==> src/rtl/tw_stream_harness.sv <==
// Stimulus driver and response checker for streaming ternary-weight classifiers.
// Streams IQ frames from a stimulus ROM into a DUT and checks every output vector against an expected ROM.
module tw_stream_harness #(
   parameter int BW_IN        = 16,
   parameter int IQ_PER_CYC   = 2,
   parameter int SIG_LEN_IN   = 1024,
   parameter int CH_OUT       = 24,
   parameter int BW_OUT       = 16,
   parameter int SIG_LEN_OUT  = 1,
   parameter int N_FRAMES     = 2,
   parameter int STALL_PERIOD = 0,
   parameter int TIMEOUT      = 65535,
   localparam int AW          = (SIG_LEN_IN > 1) ? $clog2(SIG_LEN_IN) : 1,
   localparam int EAW         = $clog2(SIG_LEN_OUT) + 1,
   localparam int DIW         = 2 * IQ_PER_CYC * BW_IN,
   localparam int DOW         = CH_OUT * BW_OUT
) (
   input  logic           clk,
   input  logic           rst,
   input  logic           start,
   output logic [AW-1:0]  stim_addr,
   input  logic [DIW-1:0] stim_data,
   output logic [EAW-1:0] exp_addr,
   input  logic [DOW-1:0] exp_data,
   output logic           vld_in,
   output logic [DIW-1:0] data_in,
   input  logic           vld_out,
   input  logic [DOW-1:0] data_out,
   output logic           busy,
   output logic           done,
   output logic           pass,
   output logic           timeout,
   output logic [15:0]    err_cnt,
   output logic [15:0]    first_err_idx,
   output logic [1:0]     dbg_state
);

   // Streams carry no backpressure: vld_in marks a beat the DUT must take that cycle,
   // and every vld_out cycle in RUN is one output vector consumed by the checker.

   typedef enum logic [1:0] {
      S_IDLE  = 2'd0,
      S_PRIME = 2'd1,
      S_RUN   = 2'd2,
      S_DONE  = 2'd3
   } state_t;

   localparam bit             STALL_EN   = (STALL_PERIOD > 1);
   localparam int             SW         = STALL_EN ? $clog2(STALL_PERIOD) : 1;
   localparam logic [SW-1:0]  STALL_LAST = STALL_EN ? SW'(STALL_PERIOD - 1) : '0;
   localparam logic [AW-1:0]  IQ_STEP    = AW'(IQ_PER_CYC);
   localparam logic [AW-1:0]  LAST_BEAT  = AW'(SIG_LEN_IN - IQ_PER_CYC);
   localparam logic [31:0]    TOTAL_LAST = 32'(N_FRAMES * SIG_LEN_OUT - 1);
   localparam logic [31:0]    TIMEOUT_W  = 32'(TIMEOUT);
   localparam logic [31:0]    OUT_MOD    = 32'(SIG_LEN_OUT);

   state_t         state_q;
   state_t         state_d;
   logic [AW-1:0]  in_idx_q;
   logic [SW-1:0]  cyc_q;
   logic [31:0]    out_idx_q;
   logic [31:0]    idle_q;
   logic [15:0]    err_q;
   logic [15:0]    first_q;
   logic           timeout_q;
   logic           pass_q;
   logic [DIW-1:0] hold_q;

   logic           in_run;
   logic           stall;
   logic           beat;
   logic [AW-1:0]  in_idx_nxt;
   logic           chk;
   logic           mism;
   logic [15:0]    err_nxt;
   logic           last_out;
   logic           tmo_hit;
   logic           start_ok;
   logic [31:0]    exp_idx;

   always_comb begin
      in_run     = (state_q == S_RUN);
      stall      = STALL_EN && (cyc_q == STALL_LAST);
      beat       = in_run && !stall;
      in_idx_nxt = (in_idx_q == LAST_BEAT) ? '0 : in_idx_q + IQ_STEP;
      chk        = in_run && vld_out;
      mism       = chk && (data_out != exp_data);
      err_nxt    = (mism && (err_q != 16'hFFFF)) ? err_q + 16'd1 : err_q;
      last_out   = chk && (out_idx_q == TOTAL_LAST);
      // A vld_out cycle restarts the idle count, so completion always wins over timeout.
      tmo_hit    = in_run && !vld_out && (idle_q >= TIMEOUT_W);
      start_ok   = start && ((state_q == S_IDLE) || (state_q == S_DONE));
   end

   always_comb begin
      state_d = state_q;
      case (state_q)
         S_IDLE:  if (start_ok) state_d = S_PRIME;
         S_PRIME: state_d = S_RUN;
         S_RUN:   if (last_out || tmo_hit) state_d = S_DONE;
         S_DONE:  if (start_ok) state_d = S_PRIME;
         default: state_d = S_IDLE;
      endcase
   end

   always_ff @(posedge clk) begin
      if (rst) state_q <= S_IDLE;
      else     state_q <= state_d;
   end

   // Address one beat ahead so the registered ROM read lands on the beat cycle;
   // the checker looks one vector ahead whenever the current vector is consumed.
   always_comb begin
      stim_addr     = beat ? in_idx_nxt : in_idx_q;
      exp_idx       = chk ? out_idx_q + 32'd1 : out_idx_q;
      exp_addr      = EAW'(exp_idx % OUT_MOD);
      vld_in        = beat;
      data_in       = beat ? stim_data : hold_q;
      busy          = (state_q == S_PRIME) || (state_q == S_RUN);
      done          = (state_q == S_DONE);
      pass          = pass_q;
      timeout       = timeout_q;
      err_cnt       = err_q;
      first_err_idx = first_q;
      dbg_state     = state_q;
   end

   always_ff @(posedge clk) begin
      if (rst) begin
         in_idx_q  <= '0;
         cyc_q     <= '0;
         out_idx_q <= '0;
         idle_q    <= '0;
         err_q     <= '0;
         first_q   <= 16'hFFFF;
         timeout_q <= 1'b0;
         pass_q    <= 1'b0;
         hold_q    <= '0;
      end else begin
         if (start_ok) begin
            in_idx_q  <= '0;
            cyc_q     <= '0;
            out_idx_q <= '0;
            idle_q    <= '0;
            err_q     <= '0;
            first_q   <= 16'hFFFF;
            timeout_q <= 1'b0;
            pass_q    <= 1'b0;
         end
         if (beat) begin
            hold_q   <= stim_data;
            in_idx_q <= in_idx_nxt;
         end
         if (in_run) begin
            cyc_q  <= (stall || !STALL_EN) ? '0 : cyc_q + SW'(1);
            idle_q <= vld_out ? 32'd0 : idle_q + 32'd1;
         end
         if (chk) begin
            out_idx_q <= out_idx_q + 32'd1;
            err_q     <= err_nxt;
            if (mism && (first_q == 16'hFFFF)) first_q <= out_idx_q[15:0];
         end
         if (in_run && (state_d == S_DONE)) begin
            timeout_q <= tmo_hit;
            pass_q    <= (err_nxt == 16'd0) && !tmo_hit;
         end
      end
   end

endmodule
==> config.mk <==
export PLATFORM = ihp-sg13g2
export DESIGN_NAME = tw_stream_harness
export DESIGN_NICKNAME = d
export VERILOG_FILES = /design/src/rtl/tw_stream_harness.sv
export SDC_FILE = /design/constraint.sdc
export NUM_CORES = 1
export LEC_CHECK = 0
export ABC_AREA = 1
export BUFFER_PORTS_ARGS = -buffer_cell sg13g2_buf_2
export CORE_MARGIN = 30
export CORE_UTILIZATION = 33
export DETAILED_ROUTE_END_ITERATION = 6
export GPL_TIMING_DRIVEN = 1
export MAX_ROUTING_LAYER = Metal4
export PLACE_DENSITY = 0.72
export SYNTH_ARGS = -nofsm -noshare
export SYNTH_HDL_FRONTEND = slang
export SYNTH_SLANG_ARGS = --single-unit
==> constraint.sdc <==
create_clock -name clk -period 3.6 [get_ports clk]
set_input_delay 0.36 -clock clk [delete_from_list [all_inputs] [get_ports clk]]
set_output_delay 0.36 -clock clk [all_outputs]
set_load 0.005 [all_outputs]
== Yosys cells after proc, flatten, opt, wreduce, memory -nomap -nowiden ==
Cells that the tools add are included.
Storage, ports and cells
  register bits after elaboration: 174
  input port bits: 836
  output and inout bits: 114
  logic and storage cells: 65
Operators by class
  add/subtract/negate cells: 4
  magnitude comparators: 1
  equal/unequal tests: 9
  muxes and demuxes: 21
  reduce and logical (&&, ||, !) cells: 21
Operators by type and width (count)
  384-bit != test: 1
  32-bit two-way mux: 4
  16-bit two-way mux: 6
  32-bit by 1-bit adder with 32-bit output, second input constant: 2
  64-bit two-way mux: 1
  10-bit two-way mux: 4
  32-bit by 1-bit equality test with 1-bit output, second input constant: 1
  32-bit by 16-bit >= comparator with 1-bit output, second input constant: 1
  16-bit by 1-bit adder with 16-bit output, second input constant: 1
  16-bit equality test, second input constant: 1
  16-bit logical NOT: 1
  16-bit != test, second input constant: 1
  10-bit by 2-bit adder with 10-bit output, second input constant: 1
  10-bit equality test, second input constant: 1
  1-bit logical AND: 10
  2-bit equality test, second input constant: 3
  2-bit case mux with 3 select lines: 1
  2-bit nonzero test: 3
  2-bit two-way mux: 2
  1-bit logical OR: 3
  1-bit two-way mux: 3
  2-bit by 1-bit equality test with 1-bit output, second input constant: 1
  1-bit logical NOT: 2
  2-bit logical NOT: 1
  2-bit OR reduction: 1

== Longest topological paths before layout ==
Gate-level depths: netlist of the first run.
  depth in word-level cells: 9
  depth in mapped cells: 24
  depth with buffers taken out: 22

== Worst setup path before layout of the first run ==
OpenSTA, ideal clock, no wires.
  path type: register to register
  start point: register out_idx_q[1]
  end point: register out_idx_q[31]
  library setup time: 0.119 ns
  arrival time: 1.965 ns
  data required time: 3.481 ns
  path slack: 1.516 ns
  stages on the path, launching flop included: 21
  period minus slack after synthesis: 2.084 ns
  cells stage by stage: dfrbpq_1 -> buf_8 -> nand2_2 -> nor3_2 -> nand4_1 -> buf_4 -> nor3_2 -> nand4_1 -> buf_4 -> nor3_2 -> nand4_1 -> buf_4 -> nor3_2 -> nand4_1 -> nor2_1 -> nand3_1 -> buf_4 -> nor3_2 -> nand3_1 -> nand2_1 -> nand2_1
On the way
  longest elaborated chain between the ends: 2
Ends and longest elaborated chain
  start: declaration: line 61  | logic [31:0] out_idx_q;
  start signal: assignment: line 159  | out_idx_q <= out_idx_q + 32'd1;
  32-bit by 1-bit adder with 32-bit output: line 159
  32-bit two-way mux: line 158  | if (chk) begin
No other way between the ends.
A chain may end at the register's enable or synchronous reset.

== Worst setup path after layout of the first run ==
  start point: register out_idx_q[0]
  end point: register out_idx_q[31]
The elaborated chain is that of the path after synthesis.

==> impl_metrics.json, run 1 <==
{
  "place_congestion": 1.01,
  "ant_nets": 0,
  "clockBufferDepth": 3,
  "grt_pass1_wl_mm": 174,
  "layout_commonest_cell": "buf_2",
  "syn-instance-count": 2164,
  "grt_max_degree": 17,
  "detailroute.wirelength.metal4_mm": 6.90,
  "area_growth_syn_to_layout_pct": 46.5,
  "gr-usage-all-layers": 0.200,
  "grt_overflow_total": 0,
  "dp_hpwl_mm": 122,
  "top_usage_layer": "Metal2",
  "post_dp_cell_area_sq_mm": 0.0353,
  "rsz0062_at_grt": "no",
  "cp-start-kind": "flop",
  "cts_setup_buffers": 0,
  "post-route-period-util": 0.740,
  "synth-main-ff-cell": "dfrbpq_1",
  "antenna_found_initial": 9,
  "drv_fanout": 1,
  "metal3_wirelength_mm": 68.4,
  "drc": 0,
  "maxSlewViolCount": 0,
  "die_h_um": 339,
  "crit_required_ns": 3.77,
  "layout.nets": 4151,
  "cts-buffers-inserted": 49,
  "p_per_area_mw_per_mm2": 167,
  "synth_area_sq_mm": 0.0257,
  "cts.sinks": 174,
  "hold_violations": 0,
  "cts_root_buf": "buf_16",
  "ir_worst_vdd_mv": 6.83,
  "first_global_vias": 18364,
  "nWellTaps": 0,
  "drtIter0Drc": 1501,
  "slew_headroom": 0.801,
  "min_period_ns": 2.67,
  "cts_tree": "built",
  "worst_setup_path_end_kind": "flop",
  "final.setup.tns_ns": 0,
  "leakage_nw": 2630,
  "final_core_util": 0.490,
  "finalSetupViolCount": 0,
  "row_count": 73,
  "holdBufCountCts": 0,
  "wl_per_cell_um": 39.8,
  "use_metal3": 0.268,
  "finClkSkew_ns": 0.00773,
  "cts_resized": 0,
  "first_pass_iters": 5,
  "avgSynthCellArea_sq_um": 11.9,
  "clkTransAtPathRegs_ns": 0.02,
  "via_per_inst": 5.62,
  "io_pins": 950,
  "drt_wl_total_mm": 133,
  "drive_above_1_share": 0.305,
  "outcome": "complete, but fails checks",
  "htree_levels": 5,
  "initial_core_util": 0.334,
  "final_cell_mix": "buf_2, nand2_1, inv_1",
  "clk_latency_ns": 0.29,
  "yosysUniqueCellTypes": 28,
  "synth_seq_area_share": 0.332,
  "instances_no_fill": 3331,
  "whs_ns": 0.242,
  "fmax_mhz": 375,
  "fin_area_sq_mm": 0.0376,
  "core_area_sq_mm": 0.0768,
  "vias": 18715,
  "use_metal2": 0.314,
  "die_w_um": 339,
  "cp_max_fo": 6,
  "portBuffers": 948,
  "layout_setup_ws_ns": 0.935,
  "global_route.usage.metal4": 0.000548,
  "placed_cells": 3264,
  "yosysWarningCount": 1,
  "hold_class": "in -> reg",
  "critical_path_class": "reg -> reg",
  "total_power_mw": 6.28,
  "cp.arrival_ns": 2.83,
  "violations": "fanout limit",
  "max_cap_violations": 0,
  "die-area_sq_mm": 0.115,
  "fillers": 4823,
  "pre_cts_ws_ns": 0.886,
  "wl_metal2_mm": 57.3,
  "ys_seq_elements": 174,
  "max_slew.worst_pin.slew_ns": 0.499
}
cells in the mapped netlist, types with 2 or more instances:
library cell | count | share of area
a21oi_1 | 147 | 0.052
a221oi_1 | 6 | 0.0034
a22oi_1 | 123 | 0.052
and2_1 | 3 | 0.0011
and3_1 | 3 | 0.0015
buf_1 | 82 | 0.023
buf_2 | 2 | 0.00071
buf_4 | 6 | 0.0034
buf_8 | 2 | 0.0018
dfrbpq_1 | 174 | 0.33
inv_1 | 349 | 0.074
nand2_1 | 509 | 0.14
nand2_2 | 5 | 0.0021
nand2b_1 | 42 | 0.015
nand3_1 | 55 | 0.019
nand4_1 | 45 | 0.019
nor2_1 | 193 | 0.055
nor2b_1 | 27 | 0.0095
nor3_1 | 69 | 0.024
nor3_2 | 11 | 0.0070
nor4_1 | 22 | 0.0093
o21ai_1 | 55 | 0.019
xnor2_1 | 143 | 0.081
xor2_1 | 87 | 0.049
area by class of cell:
cell class | count | area [sq um] | share of cell area
sequential | 174 | 8520 | 0.227
clock buffer | 49 | 2220 | 0.0591
inverter | 349 | 1900 | 0.0505
tie | 175 | 1270 | 0.0338
clock inverter | 14 | 76.2 | 0.00203
multi-input combinational | 1547 | 14500 | 0.385
antenna | 4 | 21.8 | 0.000579
timing repair buffer | 1019 | 9120 | 0.242
path summary, 6_finish.rpt:
path / startpoint / end / slack, ns / cells after the start
max reg2reg: out_idx_q[0]$_SDFFE_PP0P_ / out_idx_q[31]$_SDFFE_PP0P_ / 0.93 / 15
max: out_idx_q[0]$_SDFFE_PP0P_ / out_idx_q[31]$_SDFFE_PP0P_ / 0.93 / 15
min: rst / out_idx_q[6]$_SDFFE_PP0P_ / 0.24 / 2
min reg2reg: idle_q[11]$_SDFFE_PP0P_ / idle_q[11]$_SDFFE_PP0P_ / 0.27 / 1
worst max-delay path: stages, from the launching register on:
cell and delay, ns:
dfrbpq_1 0.24, nand2_2 0.11, nor3_2 0.14, nand4_1 0.28, nor3_2 0.16, nand4_1 0.24, nor3_2 0.14, nand4_1 0.23
nor3_2 0.16, nand4_1 0.22, nor2_1 0.12, nand3_1 0.21, nor3_2 0.11, nand3_1 0.09, nand2_1 0.05, nand2_1 0.04
metal layers:
| layer | share of wire | vias up |
|---|---|---|
| Metal1 | - | 9144 |
| Metal2 | 0.43 | 8808 |
| Metal3 | 0.52 | 763 |
| Metal4 | 0.052 | 0 |
| Metal5 | 0 | - |
registers in the layout, indices dropped and copies added, names as in the netlist:
name,flops
dbg_state,2
in_idx_q,10
out_idx_q,32
hold_q,64
first_err_idx,16
idle_q,32
pass,1
err_cnt,16
timeout,1
report_power, final:
part,internal [mW],total [mW],switching (mW)
sequential,2.64,2.65,0.00813
clock,1.98,2.73,0.744
combinational,0.444,0.902,0.458
total,5.07,6.28,1.21
cell families after synthesis:
logic type	Yosys count	share of synthesized area
AND/OR/NAND/NOR	986	0.308
XOR/XNOR	230	0.130
AO/OA/AOI/OAI	331	0.127
other	2	0.000565
buffers and inverters	441	0.103
flip-flops	174	0.332
Power figures use the tool's default switching activity.
==> inputs of run 2 (changes only) <==
==> constraint.sdc (replaced) <==
create_clock -name clk -period 2.7 [get_ports clk]
set_input_delay 0.27 -clock clk [delete_from_list [all_inputs] [get_ports clk]]
set_output_delay 0.27 -clock clk [all_outputs]
set_load 0.005 [all_outputs]
==> run 2 against run 1 <==
  * The run still ends with fanout limit unresolved
  * Non-clock buffer count up 20
  * Die area is the same
  * Register-to-register slack lost 0.63 ns
  * Highest routed layer unchanged
==> impl_metrics.json, run 2 (synthesized netlist as in run 1, its figures left out) <==
{
  "nWellTaps": 0,
  "max_cap_violations": 0,
  "outcome": "complete, but fails checks",
  "drc": 0,
  "wl_per_cell_um": 39.4,
  "drt_wl_total_mm": 132,
  "cts-buffers-inserted": 49,
  "largest_register_ffs": 64,
  "layout.nets": 4171,
  "crit_required_ns": 2.87,
  "vias": 18652,
  "initial_core_util": 0.334,
  "critical_path_class": "reg -> reg",
  "ir_worst_vdd_mv": 4.27,
  "largestRegisters": "hold_q: 64 flops, idle_q: 32 flops, out_idx_q: 32 flops",
  "final_cell_mix": "buf_2, nand2_1, inv_1",
  "grt_overflow_total": 0,
  "cts_resized": 0,
  "via_per_inst": 5.56,
  "drv_fanout": 1,
  "gr-usage-all-layers": 0.199,
  "post-route-period-util": 0.888,
  "r2r_slack_ns": 0.30,
  "cp-start-kind": "flop",
  "leakage_nw": 2630,
  "die-area_sq_mm": 0.115,
  "clkTransAtPathRegs_ns": 0.02,
  "finalSetupViolCount": 0,
  "drive_above_1_share": 0.303,
  "antenna_found_initial": 11,
  "top_register": "hold_q",
  "die_h_um": 339,
  "area_growth_syn_to_layout_pct": 47.1,
  "violations": "fanout limit",
  "clockBufferDepth": 3,
  "ant_nets": 0,
  "row_count": 73,
  "wl_metal2_mm": 57.0,
  "layout_commonest_cell": "buf_2",
  "hold_violations": 0,
  "die_w_um": 339,
  "htree_levels": 5,
  "p_per_area_mw_per_mm2": 222,
  "slew_headroom": 0.793,
  "first_global_vias": 18295,
  "drtIter0Drc": 1308,
  "final_core_util": 0.492,
  "whs_ns": 0.179,
  "io_pins": 950,
  "fillers": 4801,
  "cts.sinks": 174,
  "detailroute.wirelength.metal4_mm": 6.65,
  "first_pass_iters": 5,
  "worst_setup_path_end_kind": "flop",
  "portBuffers": 948,
  "min_period_ns": 2.40,
  "grt_max_degree": 17,
  "cts_tree": "built",
  "fmax_mhz": 417,
  "core_area_sq_mm": 0.0768,
  "finClkSkew_ns": 0.0101,
  "metal3_wirelength_mm": 68.4,
  "cp_max_fo": 4,
  "cp.arrival_ns": 2.56,
  "max_slew.worst_pin.slew_ns": 0.519,
  "total_power_mw": 8.40,
  "maxSlewViolCount": 0,
  "cts_root_buf": "buf_16",
  "place_congestion": 1.01,
  "grt_pass1_wl_mm": 173,
  "final.setup.tns_ns": 0,
  "dp_hpwl_mm": 122,
  "clk_latency_ns": 0.29,
  "hold_class": "in -> reg"
}
==> run 2: critical path: stages (launching register included) <==
cell and delay, ns:
dfrbpq_1 0.20, nand2_1 0.09, nor3_1 0.11, nand3_1 0.22, nor3_2 0.16, nand2_2 0.10, nor2_2 0.10, nand2_2 0.08
nor3_2 0.10, nand4_1 0.20, nor3_2 0.13, nand4_1 0.22, nor3_2 0.16, nand3_1 0.16, nor2_1 0.08, nand2_1 0.06
nand2_1 0.04, nand2_1 0.04, nor2b_1 0.05
==> run 2: final timing paths <==
check / from / end / cells past startpoint
worst max register to register: idle_q[6]$_SDFFE_PP0P_ / idle_q[31]$_SDFFE_PP0P_ / 18
worst min register to register: idle_q[11]$_SDFFE_PP0P_ / idle_q[11]$_SDFFE_PP0P_ / 1
worst max-delay path: idle_q[6]$_SDFFE_PP0P_ / idle_q[31]$_SDFFE_PP0P_ / 18
worst min-delay path: stim_data[29] / hold_q[29]$_SDFF_PP0_ / 3
==> run 2: metrics by stage <==
step | worst slack, ns | std cells | cell area, sq um
after floorplan | 0.616 | 2337 | 26900
after global placement | 0.142 | 3280 | 35400
after detailed placement | 0.164 | 3280 | 35400
after CTS | 0.296 | 3343 | 37700
after global routing | -0.00555 | 3352 | 37800
final | 0.302 | 3352 | 37800
==> run 2: power breakdown <==
group | internal, mW | total [mW] | switching, mW
logic | 0.594 | 1.20 | 0.606
registers | 3.52 | 3.53 | 0.0108
clock network | 2.64 | 3.67 | 1.02
==> run 2: timing repair <==
| action | 4_1_cts | 5_1_grt |
|---|---|---|
| hold buffers | 0 | 0 |
| setup buffers | 0 | 4 |
| endpoints found under the setup margin | 0 | 1 |
==> run 2: routing by layer <==
layer	vias to the layer above	part of all wire	GRT usage
Metal1	9190	-	-
Metal2	8730	0.43	0.308
Metal3	732	0.52	0.269
Metal4	0	0.050	0.00161
Metal5	-	0	-
==> run 2: layout make-up <==
cell class | count | area, sq um | share of cell area
antenna | 5 | 27.2 | 0.000720
clock buffer | 49 | 2220 | 0.0588
clock inverter | 14 | 76.2 | 0.00202
inverter | 349 | 1900 | 0.0503
multi-input combinational | 1547 | 14500 | 0.384
sequential | 174 | 8520 | 0.226
tie | 175 | 1270 | 0.0336
timing repair buffer | 1039 | 9260 | 0.245
==> inputs of run 3 (changes only) <==
--- a/config.mk
+++ b/config.mk
@@ -7,12 +7,12 @@
 export LEC_CHECK = 0
 export ABC_AREA = 1
 export BUFFER_PORTS_ARGS = -buffer_cell sg13g2_buf_2
-export CORE_MARGIN = 30
-export CORE_UTILIZATION = 33
+export CORE_AREA = 30 30 296 299
 export DETAILED_ROUTE_END_ITERATION = 6
+export DIE_AREA = 0 0 326 329
 export GPL_TIMING_DRIVEN = 1
 export MAX_ROUTING_LAYER = Metal4
-export PLACE_DENSITY = 0.72
+export PLACE_DENSITY = 0.78
 export SYNTH_ARGS = -nofsm -noshare
 export SYNTH_HDL_FRONTEND = slang
 export SYNTH_SLANG_ARGS = --single-unit
==> run 3 against run 2 <==
  * The run still ends with fanout limit unresolved
  * Via count up 1.9%
  * Clock power down 28%
  * Register-to-register slack worse by 0.04 ns
  * Design area down 2.0%
  * Sequential share of layout area up 0.46 points
  * Die area down 6.7%
  * Clock skew about the same
  * Combinational power about the same
  * First-iteration DRC count up 27%
  * Core utilization up 2.8 points
  * Routed wire length down 1.5%
  * Largest cell class unchanged
  * Largest power group is now sequential cells
==> impl_metrics.json, run 3 (synthesized netlist as in run 1, its figures left out) <==
{
  "cp_max_fo": 6,
  "largestRegisters": "hold_q: 64 flops, idle_q: 32 flops, out_idx_q: 32 flops",
  "via_per_inst": 5.68,
  "drtIter0Drc": 1660,
  "grt_overflow_total": 0,
  "leakage_nw": 2320,
  "drt_wl_total_mm": 130,
  "top_register": "hold_q",
  "cts_tree": "built",
  "portBuffers": 948,
  "cp-start-kind": "flop",
  "cp.arrival_ns": 2.69,
  "layout.nets": 4164,
  "first_global_vias": 18279,
  "hold_violations": 0,
  "min_period_ns": 2.44,
  "layout_commonest_cell": "buf_2",
  "clk_latency_ns": 0.37,
  "cts-buffers-inserted": 49,
  "p_per_area_mw_per_mm2": 199,
  "max_slew.worst_pin.slew_ns": 0.428,
  "ir_worst_vdd_mv": 7.89,
  "fmax_mhz": 410,
  "nWellTaps": 0,
  "crit_required_ns": 2.95,
  "rsz0062_at_grt": "yes",
  "grt_max_degree": 17,
  "violations": "fanout limit",
  "place_congestion": 1.03,
  "vias": 19012,
  "cts.sinks": 174,
  "die-area_sq_mm": 0.107,
  "core_area_sq_mm": 0.0712,
  "finalSetupViolCount": 0,
  "r2r_slack_ns": 0.26,
  "drive_above_1_share": 0.305,
  "clockBufferDepth": 3,
  "initial_core_util": 0.360,
  "ant_nets": 0,
  "finClkSkew_ns": 0.0105,
  "max_cap_violations": 0,
  "hold_class": "in -> reg",
  "whs_ns": 0.0485,
  "wl_per_cell_um": 38.9,
  "first_pass_iters": 5,
  "die_h_um": 329,
  "dp_hpwl_mm": 119,
  "post-route-period-util": 0.904,
  "cts_root_buf": "buf_8",
  "gr-usage-all-layers": 0.212,
  "grt_pass1_wl_mm": 171,
  "drv_fanout": 1,
  "antenna_found_initial": 9,
  "outcome": "complete, but fails checks",
  "row_count": 71,
  "final_cell_mix": "buf_2, nand2_1, inv_1",
  "maxSlewViolCount": 0,
  "total_power_mw": 7.36,
  "cts_resized": 0,
  "clkTransAtPathRegs_ns": 0.03,
  "htree_levels": 5,
  "area_growth_syn_to_layout_pct": 44.2,
  "io_pins": 950,
  "drc": 0,
  "critical_path_class": "reg -> reg",
  "slew_headroom": 0.829,
  "worst_setup_path_end_kind": "flop",
  "die_w_um": 326,
  "largest_register_ffs": 64
}
-- run 3: metal layers --
metal	share of wire	global-route usage	vias to the layer above	routed length (um)
Metal3	0.50	0.272	887	65100
Metal4	0.063	0.00655	0	8170
Metal1	-	-	9165	-
Metal2	0.44	0.340	8960	57000
Metal5	0	-	-	0
-- run 3: worst paths after layout --
kind | startpoint | to | depth (start not counted)
setup reg to reg | out_idx_q[0]$_SDFFE_PP0P_ | out_idx_q[31]$_SDFFE_PP0P_ | 16
hold / removal | rst | dbg_state[0]$_SDFF_PP0_ | 2
hold reg to reg | in_idx_q[0]$_SDFFE_PP0P_ | in_idx_q[0]$_SDFFE_PP0P_ | 1
setup / recovery | out_idx_q[0]$_SDFFE_PP0P_ | out_idx_q[31]$_SDFFE_PP0P_ | 16
-- run 3: repair_timing --
item                       in CTS  in global routing
setup endpoints to repair       0                  4
setup buffers                   0                  4
hold buffers                    0                  0
-- run 3: report_power, final --
group          switching, mW  internal (mW)
sequential            0.0108           3.52
clock                  0.856           1.77
combinational          0.607          0.594
total                   1.47           5.88
-- run 3: worst max-delay path, cell delays in order (launching register included) --
cell      delay [ns]
dfrbpq_1        0.25
nand2_2         0.11
nor3_2          0.13
nand4_1         0.17
nor3_2          0.14
nand4_1         0.20
nor3_2          0.14
nand4_1         0.18
nor3_2          0.17
nand4_1         0.24
nor2_1          0.13
nand3_1         0.12
buf_4           0.11
nor3_2          0.06
nand3_1         0.08
nand2_1         0.05
nand2_1         0.04
-- run 3: cell type report --
| class | instances | area (sq um) |
|---|---|---|
| multi-input combinational | 1547 | 14500 |
| clock inverter | 14 | 76.2 |
| fill | 4339 | 34200 |
| timing repair buffer | 1032 | 9220 |
| sequential | 174 | 8520 |
| inverter | 349 | 1900 |
| clock buffer | 49 | 1500 |
| tie | 175 | 1270 |
| antenna | 6 | 32.7 |
-- run 3: per-stage QoR --
stage               area (sq um)  std cells   util  TNS, ns  worst slack (ns)
global route               37000       3346  0.520  -0.0302           -0.0302
floorplan                  26900       2337      -        0             0.616
detailed placement         35400       3273  0.497        0             0.132
global placement           35400       3273  0.497        0             0.190
CTS                        37000       3336  0.519        0             0.247
finish                     37000       3346  0.520        0             0.260
